--- config.mk ---
export PLATFORM = asap7
export DESIGN_NAME = axi_grid_route_port
export DESIGN_NICKNAME = d
export VERILOG_FILES = /design/src/rtl/axi_grid_pkg.sv /design/src/rtl/axi_grid_flit_fifo.sv /design/src/rtl/axi_grid_route_port.sv
export SDC_FILE = /design/constraint.sdc
export NUM_CORES = 1
export LEC_CHECK = 0
export ABC_AREA = 1
export BUFFER_PORTS_ARGS = -buffer_cell BUFx3_ASAP7_75t_R
export CORE_ASPECT_RATIO = 1.25
export CORE_MARGIN = 1
export CORE_UTILIZATION = 35
export CORNER = BC
export CTS_BUF_LIST = BUFx16f_ASAP7_75t_R
export DETAILED_ROUTE_END_ITERATION = 10
export GPL_ROUTABILITY_DRIVEN = 0
export PLACE_DENSITY = 0.6
export SLEW_MARGIN = 20
export SYNTH_ARGS = -nofsm -noshare
export SYNTH_HDL_FRONTEND = slang
export SYNTH_SLANG_ARGS = --single-unit
--- constraint.sdc ---
# times in ps, capacitances in fF
create_clock -name clk_i -period 490 [get_ports clk_i]
set_input_delay 24.5 -clock clk_i [delete_from_list [all_inputs] [get_ports clk_i]]
set_output_delay 24.5 -clock clk_i [all_outputs]
set_load 2 [all_outputs]
--- src/rtl/axi_grid_pkg.sv ---
// Shared types for the AXI grid router input port: port enum, flit entry, FSM state
// and the dimension-ordered route function.
package axi_grid_pkg;

    localparam int unsigned NUM_GRID_PORTS = 5;
    localparam int unsigned GRID_FLIT_W    = 64;
    localparam int unsigned GRID_COORD_W   = 8;

    typedef enum logic [2:0] {
        LOCAL = 3'd0,
        NORTH = 3'd1,
        EAST  = 3'd2,
        SOUTH = 3'd3,
        WEST  = 3'd4
    } grid_port_e;

    typedef enum logic {
        ST_IDLE   = 1'b0,
        ST_LOCKED = 1'b1
    } route_state_e;

    typedef struct packed {
        logic                   last;
        logic [GRID_FLIT_W-1:0] payload;
    } grid_flit_t;

    // X first, then Y; unsigned comparison, destinations assumed legal
    function automatic grid_port_e xy_route(input logic [GRID_COORD_W-1:0] dst_x,
                                            input logic [GRID_COORD_W-1:0] dst_y,
                                            input logic [GRID_COORD_W-1:0] my_x,
                                            input logic [GRID_COORD_W-1:0] my_y);
        grid_port_e port;
        if (dst_x > my_x)      port = EAST;
        else if (dst_x < my_x) port = WEST;
        else if (dst_y > my_y) port = NORTH;
        else if (dst_y < my_y) port = SOUTH;
        else                   port = LOCAL;
        return port;
    endfunction

endpackage

--- src/rtl/axi_grid_flit_fifo.sv ---
// DEPTH-entry registered flit FIFO (no bypass) with valid/ready on both sides.
module axi_grid_flit_fifo
    import axi_grid_pkg::*;
#(
    parameter int unsigned DEPTH = 4
) (
    input  logic                         clk_i,
    input  logic                         arst_ni,
    input  grid_flit_t                   wr_data_i,
    input  logic                         wr_valid_i,
    output logic                         wr_ready_o,
    output grid_flit_t                   rd_data_o,
    output logic                         rd_valid_o,
    input  logic                         rd_ready_i,
    output logic [$clog2(DEPTH+1)-1:0]   occupancy_o
);

    localparam int unsigned PTR_W = $clog2(DEPTH);
    localparam int unsigned OCC_W = $clog2(DEPTH + 1);

    grid_flit_t             mem_q [DEPTH];
    logic [PTR_W-1:0]       wr_ptr_q, wr_ptr_d;
    logic [PTR_W-1:0]       rd_ptr_q, rd_ptr_d;
    logic [OCC_W-1:0]       count_q,  count_d;
    logic                   push, pop;

    // Full refuses a push even when a pop happens in the same cycle
    assign wr_ready_o  = arst_ni && (count_q != OCC_W'(DEPTH));
    assign rd_valid_o  = (count_q != OCC_W'(0));
    assign rd_data_o   = mem_q[rd_ptr_q];
    assign occupancy_o = count_q;

    assign push = wr_valid_i && wr_ready_o;
    assign pop  = rd_valid_o && rd_ready_i;

    always_comb begin
        wr_ptr_d = wr_ptr_q;
        rd_ptr_d = rd_ptr_q;
        count_d  = count_q;
        if (push) wr_ptr_d = wr_ptr_q + PTR_W'(1);
        if (pop)  rd_ptr_d = rd_ptr_q + PTR_W'(1);
        if (push && !pop)      count_d = count_q + OCC_W'(1);
        else if (pop && !push) count_d = count_q - OCC_W'(1);
    end

    always_ff @(posedge clk_i) begin
        if (!arst_ni) begin
            wr_ptr_q <= '0;
            rd_ptr_q <= '0;
            count_q  <= '0;
        end else begin
            wr_ptr_q <= wr_ptr_d;
            rd_ptr_q <= rd_ptr_d;
            count_q  <= count_d;
        end
    end

    // Storage needs no reset; contents are only observed behind a valid count
    always_ff @(posedge clk_i) begin
        if (push) mem_q[wr_ptr_q] <= wr_data_i;
    end

endmodule

--- src/rtl/axi_grid_route_port.sv ---
// Router input port: buffers XNI flits, routes X-then-Y from the head flit and holds
// the route (wormhole) until the tail leaves.
module axi_grid_route_port
    import axi_grid_pkg::*;
#(
    parameter int unsigned FLIT_W  = 64,
    parameter int unsigned COORD_W = 3,
    parameter int unsigned X_ID    = 0,
    parameter int unsigned Y_ID    = 0,
    parameter int unsigned DEPTH   = 4
) (
    input  logic                         clk_i,
    input  logic                         arst_ni,
    input  logic [FLIT_W-1:0]            in_flit_i,
    input  logic                         in_last_i,
    input  logic                         in_valid_i,
    output logic                         in_ready_o,
    output logic [FLIT_W-1:0]            out_flit_o,
    output logic                         out_last_o,
    output logic [NUM_GRID_PORTS-1:0]    out_valid_o,
    input  logic [NUM_GRID_PORTS-1:0]    out_ready_i,
    output logic [$clog2(DEPTH+1)-1:0]   occupancy_o
);

    grid_flit_t    wr_entry, rd_entry;
    logic          fifo_valid;
    logic          pop_c;
    grid_port_e    route_c, route_q, route_d;
    route_state_e  state_q, state_d;
    logic [GRID_COORD_W-1:0] dst_x, dst_y;

    assign wr_entry.last    = in_last_i;
    assign wr_entry.payload = GRID_FLIT_W'(in_flit_i);

    axi_grid_flit_fifo #(
        .DEPTH (DEPTH)
    ) u_fifo (
        .clk_i       (clk_i),
        .arst_ni     (arst_ni),
        .wr_data_i   (wr_entry),
        .wr_valid_i  (in_valid_i),
        .wr_ready_o  (in_ready_o),
        .rd_data_o   (rd_entry),
        .rd_valid_o  (fifo_valid),
        .rd_ready_i  (pop_c),
        .occupancy_o (occupancy_o)
    );

    assign out_flit_o = FLIT_W'(rd_entry.payload);
    assign out_last_o = rd_entry.last;

    assign dst_x = GRID_COORD_W'(out_flit_o[COORD_W-1:0]);
    assign dst_y = GRID_COORD_W'(out_flit_o[2*COORD_W-1:COORD_W]);

    // Coordinates are decoded only while the head flit sits at the FIFO output
    assign route_c = (state_q == ST_IDLE)
                   ? xy_route(dst_x, dst_y, GRID_COORD_W'(X_ID), GRID_COORD_W'(Y_ID))
                   : route_q;

    assign out_valid_o = (arst_ni && fifo_valid)
                       ? (NUM_GRID_PORTS'(1) << route_c)
                       : '0;

    assign pop_c = |(out_valid_o & out_ready_i);

    always_comb begin
        state_d = state_q;
        route_d = route_q;
        unique case (state_q)
            ST_IDLE: begin
                if (pop_c && !out_last_o) begin
                    state_d = ST_LOCKED;
                    route_d = route_c;
                end
            end
            ST_LOCKED: begin
                if (pop_c && out_last_o) state_d = ST_IDLE;
            end
            default: state_d = ST_IDLE;
        endcase
    end

    always_ff @(posedge clk_i) begin
        if (!arst_ni) begin
            state_q <= ST_IDLE;
            route_q <= LOCAL;
        end else begin
            state_q <= state_d;
            route_q <= route_d;
        end
    end

endmodule

--- asap7_excerpts/config.mk ---
# Excerpt of asap7/config.mk
# The design's config.mk overrides what is set with ?=.
export DONT_USE_CELLS          = *x1p*_ASAP7* *xp*_ASAP7*
export DONT_USE_CELLS          += SDF* ICG*
export IO_PLACER_H             ?= M4
export IO_PLACER_V             ?= M5
export PLACE_DENSITY ?= 0.60
export MIN_ROUTING_LAYER       ?= M2
export MIN_CLK_ROUTING_LAYER   ?= M4
export MAX_ROUTING_LAYER       ?= M7
--- asap7_excerpts/tech.lef ---
# Excerpt of asap7/lef/asap7_tech_1x_201209.lef
LAYER M2
  TYPE ROUTING ;
  DIRECTION HORIZONTAL ;
  WIDTH 0.018 ;
  PITCH 0.045 0.036 ;
END M2
LAYER M3
  TYPE ROUTING ;
  DIRECTION VERTICAL ;
  PITCH 0.036 ;
  WIDTH 0.018 ;
END M3
LAYER M4
  TYPE ROUTING ;
  DIRECTION HORIZONTAL ;
  PITCH 0.048 ;
  WIDTH 0.024 ;
END M4
LAYER M5
  TYPE ROUTING ;
  DIRECTION VERTICAL ;
  PITCH 0.048 ;
  WIDTH 0.024 ;
END M5
LAYER M6
  TYPE ROUTING ;
  DIRECTION HORIZONTAL ;
  PITCH 0.064 ;
  WIDTH 0.032 ;
END M6
LAYER M7
  TYPE ROUTING ;
  DIRECTION VERTICAL ;
  PITCH 0.064 ;
  WIDTH 0.032 ;
  TYPE ROUTING ;
  DIRECTION VERTICAL ;
END M7
# Excerpt of asap7/lef/asap7sc7p5t_28_R_1x_220121a.lef
SITE asap7sc7p5t
  CLASS CORE ;
  SIZE 0.054 BY 0.270 ;
END asap7sc7p5t
--- asap7_excerpts/setRC.tcl ---
# Excerpt of asap7/setRC.tcl
# kohm/um and fF/um, for estimates until the routed wires are extracted.
set_layer_rc -layer M2 -resistance 4.62311E-02 -capacitance 1.84542E-01
set_layer_rc -layer M3 -resistance 3.63251E-02 -capacitance 1.53955E-01
set_layer_rc -layer M4 -resistance 2.03083E-02 -capacitance 1.89434E-01
set_layer_rc -layer M5 -resistance 1.93005E-02 -capacitance 1.71593E-01
set_layer_rc -layer M6 -resistance 1.18619E-02 -capacitance 1.76146E-01
set_layer_rc -layer M7 -resistance 1.25311E-02 -capacitance 1.47030E-01
set_wire_rc -signal -resistance 3.23151E-02 -capacitance 1.73323E-01
set_wire_rc -clock -resistance 5.13971E-02 -capacitance 1.44549E-01
--- asap7_excerpts/cells.lib ---
/* Excerpt of the cell library that the flow read, with its values unchanged. It holds, for a
   selection of cell families, the type with the most total area after synthesis of the first run.
   It also covers part of the worst setup path after layout of the first run. Some of that path's
   arcs have their delay table, with only the index points near the path's slews and loads. Units
   and nominal conditions, the same in each file, are given once. Everything else is left out. */
/* asap7/lib/NLDM/asap7sc7p5t_AO_RVT_FF_nldm_211120.lib.gz */
library (asap7sc7p5t_AO_RVT_FF_nldm_211120) {
  delay_model : table_lookup;
  capacitive_load_unit (1,ff);
  leakage_power_unit : "1pW";
  time_unit : "1ps";
  voltage_unit : "1V";
  input_threshold_pct_fall : 50;
  input_threshold_pct_rise : 50;
  nom_temperature : 0;
  nom_voltage : 0.77;
  output_threshold_pct_fall : 50;
  output_threshold_pct_rise : 50;
  slew_lower_threshold_pct_fall : 10;
  slew_lower_threshold_pct_rise : 10;
  slew_upper_threshold_pct_fall : 90;
  slew_upper_threshold_pct_rise : 90;
  operating_conditions (PVT_0P77V_0C) {
    process : 1;
    temperature : 0;
    voltage : 0.77;
  }
  lu_table_template (delay_template_7x7_x1) {
    variable_1 : input_net_transition;
    variable_2 : total_output_net_capacitance;
  }
  cell (AO21x1_ASAP7_75t_R) {
    area : 0.08748;
    leakage_power () {
      value : 82.0151;
    }
    pin (Y) {
      direction : output;
      function : "(A1 * A2) + (B)";
      timing () {
        related_pin : "A1";
        timing_sense : positive_unate;
        timing_type : combinational;
        cell_fall (delay_template_7x7_x1) {
          index_1 ("80, 160");
          index_2 ("0.72, 1.44");
          values ( \
            "28.8652, 31.261", \
            "37.7409, 40.306" \
          );
        }
      }
    }
    pin (A1) {
      direction : input;
      capacitance : 0.620008;
    }
    pin (A2) {
      direction : input;
      capacitance : 0.634173;
    }
    pin (B) {
      direction : input;
      capacitance : 0.634463;
    }
  }
}
/* asap7/lib/NLDM/asap7sc7p5t_INVBUF_RVT_FF_nldm_220122.lib.gz */
library (asap7sc7p5t_INVBUF_RVT_FF_nldm_211120) {
  lu_table_template (delay_template_7x7_x1) {
    variable_1 : input_net_transition;
    variable_2 : total_output_net_capacitance;
  }
  cell (BUFx3_ASAP7_75t_R) {
    area : 0.08748;
    pin (Y) {
      direction : output;
      function : "A";
      timing () {
        related_pin : "A";
        timing_sense : positive_unate;
        timing_type : combinational;
        cell_rise (delay_template_7x7_x1) {
          index_1 ("10, 20, 40, 80");
          index_2 ("1.44, 2.88");
          values ( \
            "13.1278, 14.7776", \
            "15.8255, 17.495", \
            "19.397, 21.1285", \
            "24.01, 25.8579" \
          );
        }
      }
    }
    pin (A) {
      direction : input;
      capacitance : 0.693513;
    }
  }
  cell (INVx5_ASAP7_75t_R) {
    area : 0.10206;
    pin (Y) {
      direction : output;
      function : "!A";
      timing () {
        related_pin : "A";
        timing_sense : negative_unate;
        timing_type : combinational;
        cell_fall (delay_template_7x7_x1) {
          index_1 ("40, 80");
          index_2 ("46.08, 92.16");
          values ( \
            "35.9509, 57.5018", \
            "46.7958, 70.3923" \
          );
        }
      }
    }
    pin (A) {
      direction : input;
      capacitance : 3.22842;
    }
  }
}
/* asap7/lib/NLDM/asap7sc7p5t_SIMPLE_RVT_FF_nldm_211120.lib.gz */
library (asap7sc7p5t_SIMPLE_RVT_FF_nldm_250407) {
  cell (NOR2x1_ASAP7_75t_R) {
    area : 0.08748;
    cell_leakage_power : 45.8729;
    leakage_power () {
      value : 45.8729;
    }
    pin (Y) {
      direction : output;
      function : "(!A * !B)";
    }
    pin (A) {
      direction : input;
      capacitance : 1.08944;
    }
    pin (B) {
      direction : input;
      capacitance : 1.10419;
    }
  }
}
/* asap7/lib/NLDM/asap7sc7p5t_SEQ_RVT_FF_nldm_220123.lib */
library (asap7sc7p5t_SEQ_RVT_FF_nldm_220123) {
  lu_table_template (delay_template_7x7) {
    variable_1 : input_net_transition;
    variable_2 : total_output_net_capacitance;
  }
  cell (DFFHQNx1_ASAP7_75t_R) {
    area : 0.2916;
    leakage_power () {
      value : 150.698;
    }
    pin (QN) {
      direction : output;
      function : "IQN";
    }
    pin (CLK) {
      direction : input;
      capacitance : 0.52201;
    }
    pin (D) {
      direction : input;
      capacitance : 0.62135;
    }
    ff (IQN,IQNN) {
      clocked_on : "CLK";
      next_state : "!D";
    }
  }
  cell (DFFHQNx3_ASAP7_75t_R) {
    area : 0.32076;
    pin (QN) {
      direction : output;
      function : "IQN";
      timing () {
        related_pin : "CLK";
        timing_sense : non_unate;
        timing_type : rising_edge;
        cell_rise (delay_template_7x7) {
          index_1 ("10, 20");
          index_2 ("5.76, 11.52, 23.04");
          values ( \
            "53.8605, 61.963, 74.8515", \
            "56.4425, 64.5615, 77.4797" \
          );
        }
      }
    }
    pin (CLK) {
      direction : input;
      capacitance : 0.522174;
    }
    pin (D) {
      direction : input;
      capacitance : 0.621641;
    }
    ff (IQN,IQNN) {
      clocked_on : "CLK";
      next_state : "!D";
    }
  }
}
* Yosys cells after proc, flatten, opt, wreduce, memory -nomap -nowiden
Memory sizes are Yosys's and may differ from the RTL's. A register that Yosys moved wholly into a read port is not among the register bits.
Cells that the tools add are included.
** Storage, ports and cells
- Register bits :: 11
- Memory bits (writable) :: 260
- Output and inout port bits :: 74
- Memories kept :: 1
- Input port bits :: 73
** Operators by class
- Bitwise operators :: 2
- Eq/ne operators :: 1
- Add/subtract/negate cells :: 4
- Muxes and demuxes :: 13
- $lt $le $gt $ge :: 2
- Shift operators :: 1
- Reduce and logical (&&, ||, !) cells :: 15
** Memory list
- u_fifo.mem_q :: words 4, width 65, read ports 1, clocked after memory_dff 1, wr ports 1, line axi_grid_flit_fifo.sv:21 : grid_flit_t mem_q [DEPTH];
** Operators by type and width (number)
- two-way mux 3 bit :: 3
- logical AND 1 bit :: 8
- greater-than comparator 3 x 1 -> 1 bit (second input constant) :: 2
- two-way mux 2 bit :: 3
- AND 5 bit :: 1
- two-way mux 1 bit :: 5
- two-way mux 5 bit :: 1
- OR reduction 5 bit :: 1
- << shifter 1 x 3 -> 5 bit (first input constant) :: 1
- adder 2 x 1 -> 2 bit (second input constant) :: 2
- adder 3 x 1 -> 3 bit (second input constant) :: 1
- zero test 1 bit :: 3
- != test 3 bit (second input constant) :: 1
- nonzero test 3 bit :: 1
- subtractor 3 x 1 -> 3 bit (second input constant) :: 1
- case mux 1 bit (2 select lines) :: 1
- AND reduction 2 bit :: 1
- nonzero test 2 bit :: 1
- NOT 1 bit :: 1

* Longest topological paths before layout
Gate-level depths: netlist of the first run.
- Depth after elaboration :: 12
- Gate-level depth with buffers :: 18
- Gate-level depth less buffers :: 16

* Modules after synthesis
Synthesis of the first run repeated with hierarchy kept, for this count alone.
** Unflattened totals
- Cell total of the unflattened synthesis :: 1335
- Area, all modules :: 178.343 sq um
** By module, submodules not included
- axi_grid_flit_fifo :: times used 1, cells an instance 1265, area an instance 169.901 sq um
- axi_grid_route_port :: times used 1, cells an instance 70, area an instance 8.442 sq um

* Least setup slack after synthesis of the first run
OpenSTA, ideal clock, no wires.
- Kind :: reg-to-reg
- Start point :: register with a tool-made name
- End point :: register u_fifo.count_q[1] (netlist: u_fifo.occupancy_o[1])
- Buffers on the path :: 1
- Slack :: 199.0 ps
- Stages on the path, launching flop included :: 18
- Data arrival time :: 276.9 ps
- Path through :: DFFHQNx1 INVx2 BUFx4f OAI21x1 NOR2x2 NOR2x2 NOR2x2 AOI21x1 AOI21x1 NOR2x2 NAND2x2 NAND2x2 INVx2 AOI21x1 INVx2 NAND2x1 OR2x2 AOI21x1
** RTL lines
- end signal, assigned :: line axi_grid_flit_fifo.sv:54 : count_q <= count_d;
- end, declared :: line axi_grid_flit_fifo.sv:24 : logic [OCC_W-1:0] count_q, count_d;

* The excerpt's cells in the synthesized netlist of the first run
** Cells by type
- DFFHQNx1 :: number 273, area 79.607 sq um
- AO21x1 :: number 501, area 43.827 sq um
- NOR2x1 :: number 286, area 25.019 sq um
- BUFx3 :: number 2, area 0.175 sq um
- INVx5 :: number 1, area 0.102 sq um
- types not in the excerpt (19) :: number 276, area 25.209 sq um
- all cells :: number 1339, area 173.939 sq um

* Cell delays on the worst setup path of the routed design of the first run
Loads are pin plus wire capacitance. Wire resistance can move a delay away from a plain table lookup.
** Launch
- Kind :: reg-to-output
- Clock arrival at the launching flip-flop :: 56.1 ps
** Arc by arc
- DFFHQNx3 :: arc CLK->QN, edges rise->rise, wire delay to the input 0.0 ps, slew at the input 13.1 ps, load capacitance 22.68 fF, cell delay 71.8 ps, output arrival 127.9 ps
- INVx5 :: arc A->Y, edges rise->fall, wire delay to the input 7.8 ps, slew at the input 69.4 ps, load capacitance 63.76 fF, cell delay 43.2 ps, output arrival 178.9 ps
- BUFx3 :: arc A->Y, edges fall->fall, wire delay to the input 5.5 ps, slew at the input 88.7 ps, load capacitance 56.49 fF, cell delay 65.8 ps, output arrival 250.2 ps
- AO21x1 :: arc A1->Y, edges fall->fall, wire delay to the input 12.8 ps, slew at the input 115.0 ps, load capacitance 0.70 fF, cell delay 32.7 ps, output arrival 295.7 ps
- AO21x1 :: arc B->Y, edges fall->fall, wire delay to the input 0.1 ps, slew at the input 9.4 ps, load capacitance 1.18 fF, cell delay 17.3 ps, output arrival 313.0 ps
- NAND2x1 :: arc B->Y, edges fall->rise, wire delay to the input 0.1 ps, slew at the input 10.6 ps, load capacitance 3.84 fF, cell delay 16.2 ps, output arrival 329.3 ps
- BUFx3 :: arc A->Y, edges rise->rise, wire delay to the input 0.8 ps, slew at the input 29.0 ps, load capacitance 2.54 fF, cell delay 18.6 ps, output arrival 348.7 ps
** End of the path
- Data arrival time :: 349.0 ps
- Data required time :: 465.5 ps
- Slack :: 116.5 ps

==> results of run 1 <==
-- area by class of cell --
cell class / instances / area [sq um] / share of cell area [%]
Tap cell: 184 / 5.37 / 2.64
Inverter: 26 / 1.25 / 0.618
Sequential cell: 273 / 79.7 / 39.2
Timing Repair Buffer: 296 / 24.3 / 12.0
Clock inverter: 10 / 0.933 / 0.460
Clock buffer: 18 / 5.77 / 2.84
Multi-Input combinational cell: 939 / 85.7 / 42.2
-- cells in the mapped netlist --
library cell,number
NAND3x1,6
OA21x2,3
OAI22x1,2
AOI21x1,11
NOR2x2,20
NAND2x2,3
OAI21x1,19
OR2x2,2
AO21x1,501
INVx5,1
BUFx12f,1
BUFx2,95
BUFx6f,1
BUFx3,2
AND3x1,8
AND4x1,1
AND2x2,6
INVx1,21
BUFx4f,2
NOR3x1,5
DFFHQNx1,273
INVx2,4
NOR2x1,286
NAND2x1,66
-- per-stage QoR --
stage                     cell area [sq um]  setup WS, ps  power, mW  hold WS, ps  instances
after floorplan                         174           199       2.91         28.1       1339
after global placement                  187           120       3.26         39.6       1585
after detailed placement                187           120       3.27         40.1       1585
after CTS                               203           116       3.94        0.170       1746
after global routing                    203          97.9       4.04         3.60       1746
final                                   203           116       3.91         4.61       1746
-- flip-flops by register name (all words and copies together), names as in the netlist, named ones only --
name / count
u_fifo.wr_ptr_q: 2
route_q: 3
u_fifo.rd_ptr_q: 2
u_fifo.occupancy_o: 3
state_q: 1
u_fifo.mem_q: 260
-- worst min-delay path, stage by stage --
cell	delay, ps
BUFx3	10
AND3x1	17
OA21x2	19
-- timing repair --
| action | CTS | global route |
|---|---|---|
| setup endpoints to repair | 0 | 0 |
| hold endpoints to repair | 271 | 0 |
| hold buffers | 133 | 0 |
-- worst paths after layout --
check                               end  slack (ps)  cells past startpoint
setup / recovery             out_last_o         116                      6
hold / removal       u_fifo.wr_ptr_q[1]           5                      3
setup reg to reg  u_fifo.occupancy_o[1]         117                     16
hold reg to reg              route_q[1]          40                      1
-- report_power, final --
part | internal, mW | switching [mW] | leakage [nW]
Combinational | 0.859 | 0.755 | 75.0
Clock | 0.345 | 0.312 | 6.35
Sequential | 1.40 | 0.236 | 40.0
Total | 2.60 | 1.30 | 121
-- routing by layer --
metal | vias up | global-route usage, %
M1 | 4883 | -
M2 | 6380 | 16.4
M3 | 443 | 15.1
M4 | 97 | 1.55
M5 | 0 | 1.74
M6 | 0 | 0
M7 | - | 0
-- cells by family (layout without fill, tap and decap cells) --
group	Yosys count	count (layout)	synth area share (%)
simple gates	403	403	21.5
buf+inv	127	350	5.17
compound gates	536	536	27.6
flops	273	273	45.8
==> qor.txt, run 1 <==
CP Class: flip-flop to output pin
die height: 26.9 microns
area grow syn2layout: 16.7%
CTS tree: built
Critical-path top delay cell: DFFHQNx3
Core ar.: 494 sq um
VDD IR max: 0.00480 V
WL per Instance: 2.03 microns
Critical Path Sink Type: output pin
cell area after synthesis: 174 sq um
Hold Crit Class: input port to flip-flop
Slew HR: 42.2%
Num CTS Buffers: 16
Clock Sink Count: 273
post-synth cell types: 24
htree depth: 1
Startpoint Class: flip-flop
status: finished, final reports clean
CTS clk-pin slew, worst paths: 13 ps
Initial Util: 35.2%
share of cells above drive strength 1: 23.3%
port bufs: 146
RSZ-0062 raised after global routing: false
Period minus WS final: 374 ps
Detailed Route WL: 3550 microns
num rows: 92
Root Driver: BUFx16f
Final setup violation count: 0
Global Route Usage Sum: 7.17%
Worst-Skew Late Latency: 56 ps
CP arrival: 349 ps
fmax: 2680 MHz
Synth Instances: 1339
commonest non-fill, non-tap cell in the layout: AO21x1
Synth area leader: DFFHQNx1
Overflow after GRT: 0
vias in the first global route: 11400
top cells by area, synth: DFFHQNx1, AO21x1, NOR2x1
Critical Path Fanout Max: 66
Leak: 121 nW
Iter 0 DRT Violations: 195
hold path startpoint: in_valid_i
Worst EP required: 466 ps
CP Buf/Inv Count: 3
fin nets: 1625
WL M4: 232 microns
Mapped Nets: 1412
Final period util: 76.2%
Critical Path Max Stage Delay: 72 ps
critical path's top delay family: buffers and inverters
Slew Limit Fails: 0
final core occ: 41.1%
CTS Buffer Depth: 3
Die Footprint: 591 sq um
worst path cell trace: INVx5 -> BUFx3 -> AO21x1 -> AO21x1 -> NAND2x1 -> BUFx3
first-pass GRT wire length: 5670 microns
DR pass1 iterations: 4
max-cap violations: 0
Die X-Extent: 21.9 microns
Yosys top cell area share: 45.8%
Setup TNS Final: 0 ps
M2 WL: 1440 microns
commonest non-fill, non-tap cells in the layout: AO21x1, NOR2x1, DFFHQNx1
Avg Vias per Cell: 6.76
Post-route DRC: 0
Layout Skew: 6.36 ps
syn avg cell area: 0.130 sq um
total number of vias: 11800
Yosys reg bits: 273
M3 Wirelength: 1770 microns
sequential area share after synthesis: 45.8%
post-CTS sizing: 0
Ant. Diodes: 0
number of warnings issued by yosys: 1
largest net degree at the start of global routing: 79
I/O pins: 147
Worst Tran Pin Value: 185 ps
DP HPWL: 2180 microns
Post-CTS Setup Bufs: 0
fill count: 2422
power density cells: 19300 nW/um^2
Routed Antenna Nets: 0
DR top layer: M5
Fin. Hold Viols: 0
Note: power is estimated with default switching activity, not from simulation.
==> run 2: changes to the inputs <==
==> constraint.sdc (replaced) <==
# times in ps, capacitances in fF
create_clock -name clk_i -period 380 [get_ports clk_i]
set_input_delay 19 -clock clk_i [delete_from_list [all_inputs] [get_ports clk_i]]
set_output_delay 19 -clock clk_i [all_outputs]
set_load 2 [all_outputs]
==> run 2 against run 1 <==
Compared with the run above:
- via count is 0.14% lower
- utilization is 0.70 points higher
- clock power is 30% higher
- clock skew is 0.56 ps higher
- flip-flop and latch count stayed put
- wire length is 1.4% lower
- highest routed layer unchanged
==> qor.txt, run 2 (synthesis gave the netlist of run 1 again) <==
status: finished, final reports clean
DP HPWL: 2220 microns
placed cells: 1594
CTS tree: built
Critical-path top delay cell: DFFHQNx3
largest net degree at the start of global routing: 69
Initial Util: 35.2%
commonest non-fill, non-tap cells in the layout: AO21x1, NOR2x1, DFFHQNx1
Slew HR: 42.1%
max-cap violations: 0
Sw Share: 32.9%
Worst-Skew Late Latency: 57 ps
post-CTS sizing: 0
Clk pwr share: 16.8%
num rows: 92
Overflow after GRT: 0
Critical Path Sink Type: output pin
Worst EP required: 361 ps
Avg Vias per Cell: 6.57
Int Power: 3.40 mW
Fin Hold WS: 2.28 ps
Slew Limit Fails: 0
area grow syn2layout: 18.7%
CP arrival: 327 ps
largest register by flop count: u_fifo.mem_q
Period minus WS final: 346 ps
die height: 26.9 microns
Largest register FFs: 260
Worst Tran Pin Value: 185 ps
Critical Path Max Stage Delay: 74 ps
htree depth: 1
reg2reg path depth: 16
Critical Path Fanout Max: 64
Post-CTS Setup Bufs: 0
Root Driver: BUFx16f
Psw: 1.67 mW
Post-Layout Cell Count: 1793
Post-CTS Hold Fix Bufs: 172
port bufs: 146
vias in the first global route: 11400
fmax: 2890 MHz
Hold Crit Class: input port to flip-flop
first-pass GRT wire length: 5620 microns
total number of vias: 11800
CP Class: flip-flop to output pin
total power: 5.07 mW
Iter 0 DRT Violations: 236
Routed Antenna Nets: 0
RSZ-0062 raised after global routing: false
Fin. Hold Viols: 0
fin nets: 1673
VDD IR max: 0.00607 V
commonest non-fill, non-tap cell in the layout: AO21x1
Leak: 124 nW
CTS Buffer Depth: 3
DR pass1 iterations: 3
Post-route DRC: 0
Global Route Usage Sum: 7.08%
Reg power frac: 41.6%
hold path cells: 4
Final period util: 91.1%
worst path cell trace: INVx5 -> BUFx3 -> AO21x1 -> AO21x1 -> NAND2x1 -> BUFx3
WL per Instance: 1.95 microns
Setup TNS Final: 0 ps
Ant. Diodes: 0
CTS clk-pin slew, worst paths: 19 ps
final core occ: 41.8%
Startpoint Class: flip-flop
Die Footprint: 591 sq um
Num CTS Buffers: 16
combinational share of power: 41.5%
Die X-Extent: 21.9 microns
Detailed Route WL: 3500 microns
I/O pins: 147
Layout Skew: 6.92 ps
share of cells above drive strength 1: 25.4%
Clock Sink Count: 273
Core ar.: 494 sq um
Final setup violation count: 0
power density cells: 24600 nW/um^2
-- run 2: power by group through the flow --
stage	combinational (mW)	clock, mW	sequential (mW)
floorplan	1.65	0	2.10
global placement	2.05	0	2.15
detailed placement	2.05	0	2.15
CTS	2.13	0.867	2.12
global route	2.22	0.896	2.14
finish	2.11	0.854	2.11
-- run 2: per-layer routing --
metal | GRT usage [%] | wire length, microns | up-vias
M1 | - | - | 4978
M5 | 1.70 | 107 | 0
M7 | 0 | 0 | -
M4 | 1.54 | 228 | 103
M2 | 16.3 | 1440 | 6288
M6 | 0 | 0 | 0
M3 | 14.8 | 1720 | 417
-- run 2: layout make-up --
type	instances	area, sq um
clock inverter	8	0.423
multi-input combinational	939	85.7
fill	2402	287
inverter	26	1.25
clock buffer	19	6.09
tap	184	5.37
sequential	273	79.7
timing repair buffer	344	27.9
-- run 2: worst paths after layout --
check                                to           from  slack [ps]
setup reg to reg  u_fifo.occupancy_o[1]      flip-flop          40
setup / recovery         out_flit_o[47]      flip-flop          34
hold reg to reg              route_q[1]     route_q[1]          41
hold / removal      u_fifo.mem_q[1][56]  in_flit_i[56]           2
-- run 2: worst max-delay path, delay by kind of cell, from the launching register on --
kind | cells | cell delay [ps]
buf+inv | 3 | 78
flops | 1 | 74
compound gates | 2 | 56
simple gates | 1 | 10
-- run 2: metrics by stage --
| stage | area (sq um) | setup WS [ps] |
|---|---|---|
| 3_5_place_dp | 187 | 39.5 |
| 2_1_floorplan | 174 | 89.0 |
| 5_1_grt | 206 | 25.0 |
| 4_1_cts | 206 | 41.7 |
| 6_report | 206 | 33.9 |
| 3_3_place_gp | 187 | 44.7 |
==> run 3: changes to the inputs <==
--- a/config.mk
+++ b/config.mk
@@ -15,6 +15,7 @@
 export DETAILED_ROUTE_END_ITERATION = 10
 export GPL_ROUTABILITY_DRIVEN = 0
 export PLACE_DENSITY = 0.6
+export SETUP_SLACK_MARGIN = 40.0
 export SLEW_MARGIN = 20
 export SYNTH_ARGS = -nofsm -noshare
 export SYNTH_HDL_FRONTEND = slang
==> run 3 against run 2 <==
Compared with the run above:
- flip-flop and latch count unchanged
- non-clock buffer count up 12
- sequential share of layout area down 0.20 points
- register-to-register slack better by 23 ps
- worst hold slack about the same
- worst setup slack better by 23 ps
- combinational power up 2%
- via count up 0.31%
- clock skew about the same
- fmax up 7.1%
- clock-buffer cell count unchanged
- critical path type unchanged
==> qor.txt, run 3 (synthesis gave the netlist of run 1 again) <==
status: finished, final reports clean
Worst-Skew Late Latency: 57 ps
worst setup margin: 56.7 ps
power density cells: 24700 nW/um^2
htree depth: 1
Die Footprint: 591 sq um
first-pass GRT wire length: 5620 microns
final core occ: 42.0%
dpl cell area: 187 sq um
CTS Buffer Depth: 3
Num CTS Buffers: 16
commonest non-fill, non-tap cells in the layout: AO21x1, NOR2x1, DFFHQNx1
Fin. Hold Viols: 0
DP HPWL: 2220 microns
final instance area: 207 sq um
Post-route DRC: 0
Root Driver: BUFx16f
Hold Crit Class: input port to flip-flop
Core ar.: 494 sq um
Worst Tran Pin Value: 189 ps
Worst EP required: 361 ps
Routed Antenna Nets: 0
fmax: 3090 MHz
Fin Hold WS: 2.25 ps
share of cells above drive strength 1: 26.0%
total number of vias: 11800
Layout Skew: 6.93 ps
Post-Layout Cell Count: 1805
largest net degree at the start of global routing: 69
Slew HR: 40.9%
placed cells: 1594
Avg Vias per Cell: 6.55
CP Class: flip-flop to output pin
Setup WS pre-CTS: 39.5 ps
Final period util: 85.1%
Global Route Usage Sum: 7.08%
Die X-Extent: 21.9 microns
die height: 26.9 microns
CTS tree: built
port bufs: 146
total power: 5.12 mW
Critical Path Sink Type: output pin
Slew Limit Fails: 0
vias in the first global route: 11400
I/O pins: 147
area grow syn2layout: 19.3%
Ant. Diodes: 0
Setup TNS Final: 0 ps
Leak: 126 nW
Clock Sink Count: 273
Initial Util: 35.2%
Iter 0 DRT Violations: 234
largest register by flop count: u_fifo.mem_q
WL per Instance: 1.94 microns
Detailed Route WL: 3510 microns
Critical Path Fanout Max: 64
Largest register FFs: 260
commonest non-fill, non-tap cell in the layout: AO21x1
fin nets: 1685
DR pass1 iterations: 4
post-CTS sizing: 0
max-cap violations: 0
num rows: 92
VDD IR max: 0.00607 V
Final setup violation count: 0
CTS clk-pin slew, worst paths: 19 ps
Overflow after GRT: 0
Startpoint Class: flip-flop
CP arrival: 304 ps
RSZ-0062 raised after global routing: false
Period minus WS final: 323 ps
[run 3: metal layers]
layer  vias to the layer above  routed length [microns]  track usage [%]
M5                           0                      107             1.70
M3                         406                     1730             14.8
M2                        6311                     1440             16.3
M1                        5002                        -                -
M4                         103                      227             1.54
M6                           0                        0                0
M7                           -                        0                0
[run 3: path summary, 6_finish.rpt]
kind	startpoint	end	slack, ps	cells past startpoint
worst max-delay path	flip-flop	out_flit_o[47]	57	6
worst min-delay path	in_flit_i[56]	u_fifo.mem_q[1][56]	2	4
worst max register to register	flip-flop	u_fifo.occupancy_o[1]	63	14
worst min register to register	route_q[1]	route_q[1]	41	1
[run 3: timing repair]
item,in CTS,in global routing
setup endpoints to repair,0,28
hold endpoints to repair,273,0
setup buffers,0,12
hold buffers,172,0
[run 3: layout make-up]
type | instances | area [sq um]
inverter | 26 | 1.25
timing repair buffer | 356 | 29.0
clock inverter | 8 | 0.423
sequential | 273 | 79.7
clock buffer | 19 | 6.09
multi-input combinational | 939 | 85.7
fill | 2403 | 286
tap | 184 | 5.37
[run 3: power by group]
part	leakage, nW	switching [mW]	internal (mW)
combinational	79.4	0.992	1.17
sequential	40.0	0.296	1.81
clock	6.41	0.391	0.462
total	126	1.68	3.44
[run 3: worst max-delay path: stages, from the launching register on]
cell and delay, ps:
DFFHQNx3 59, INVx5 19, BUFx3 36, AO21x1 39, AO21x1 18, NAND2x1 11, BUFx3 15
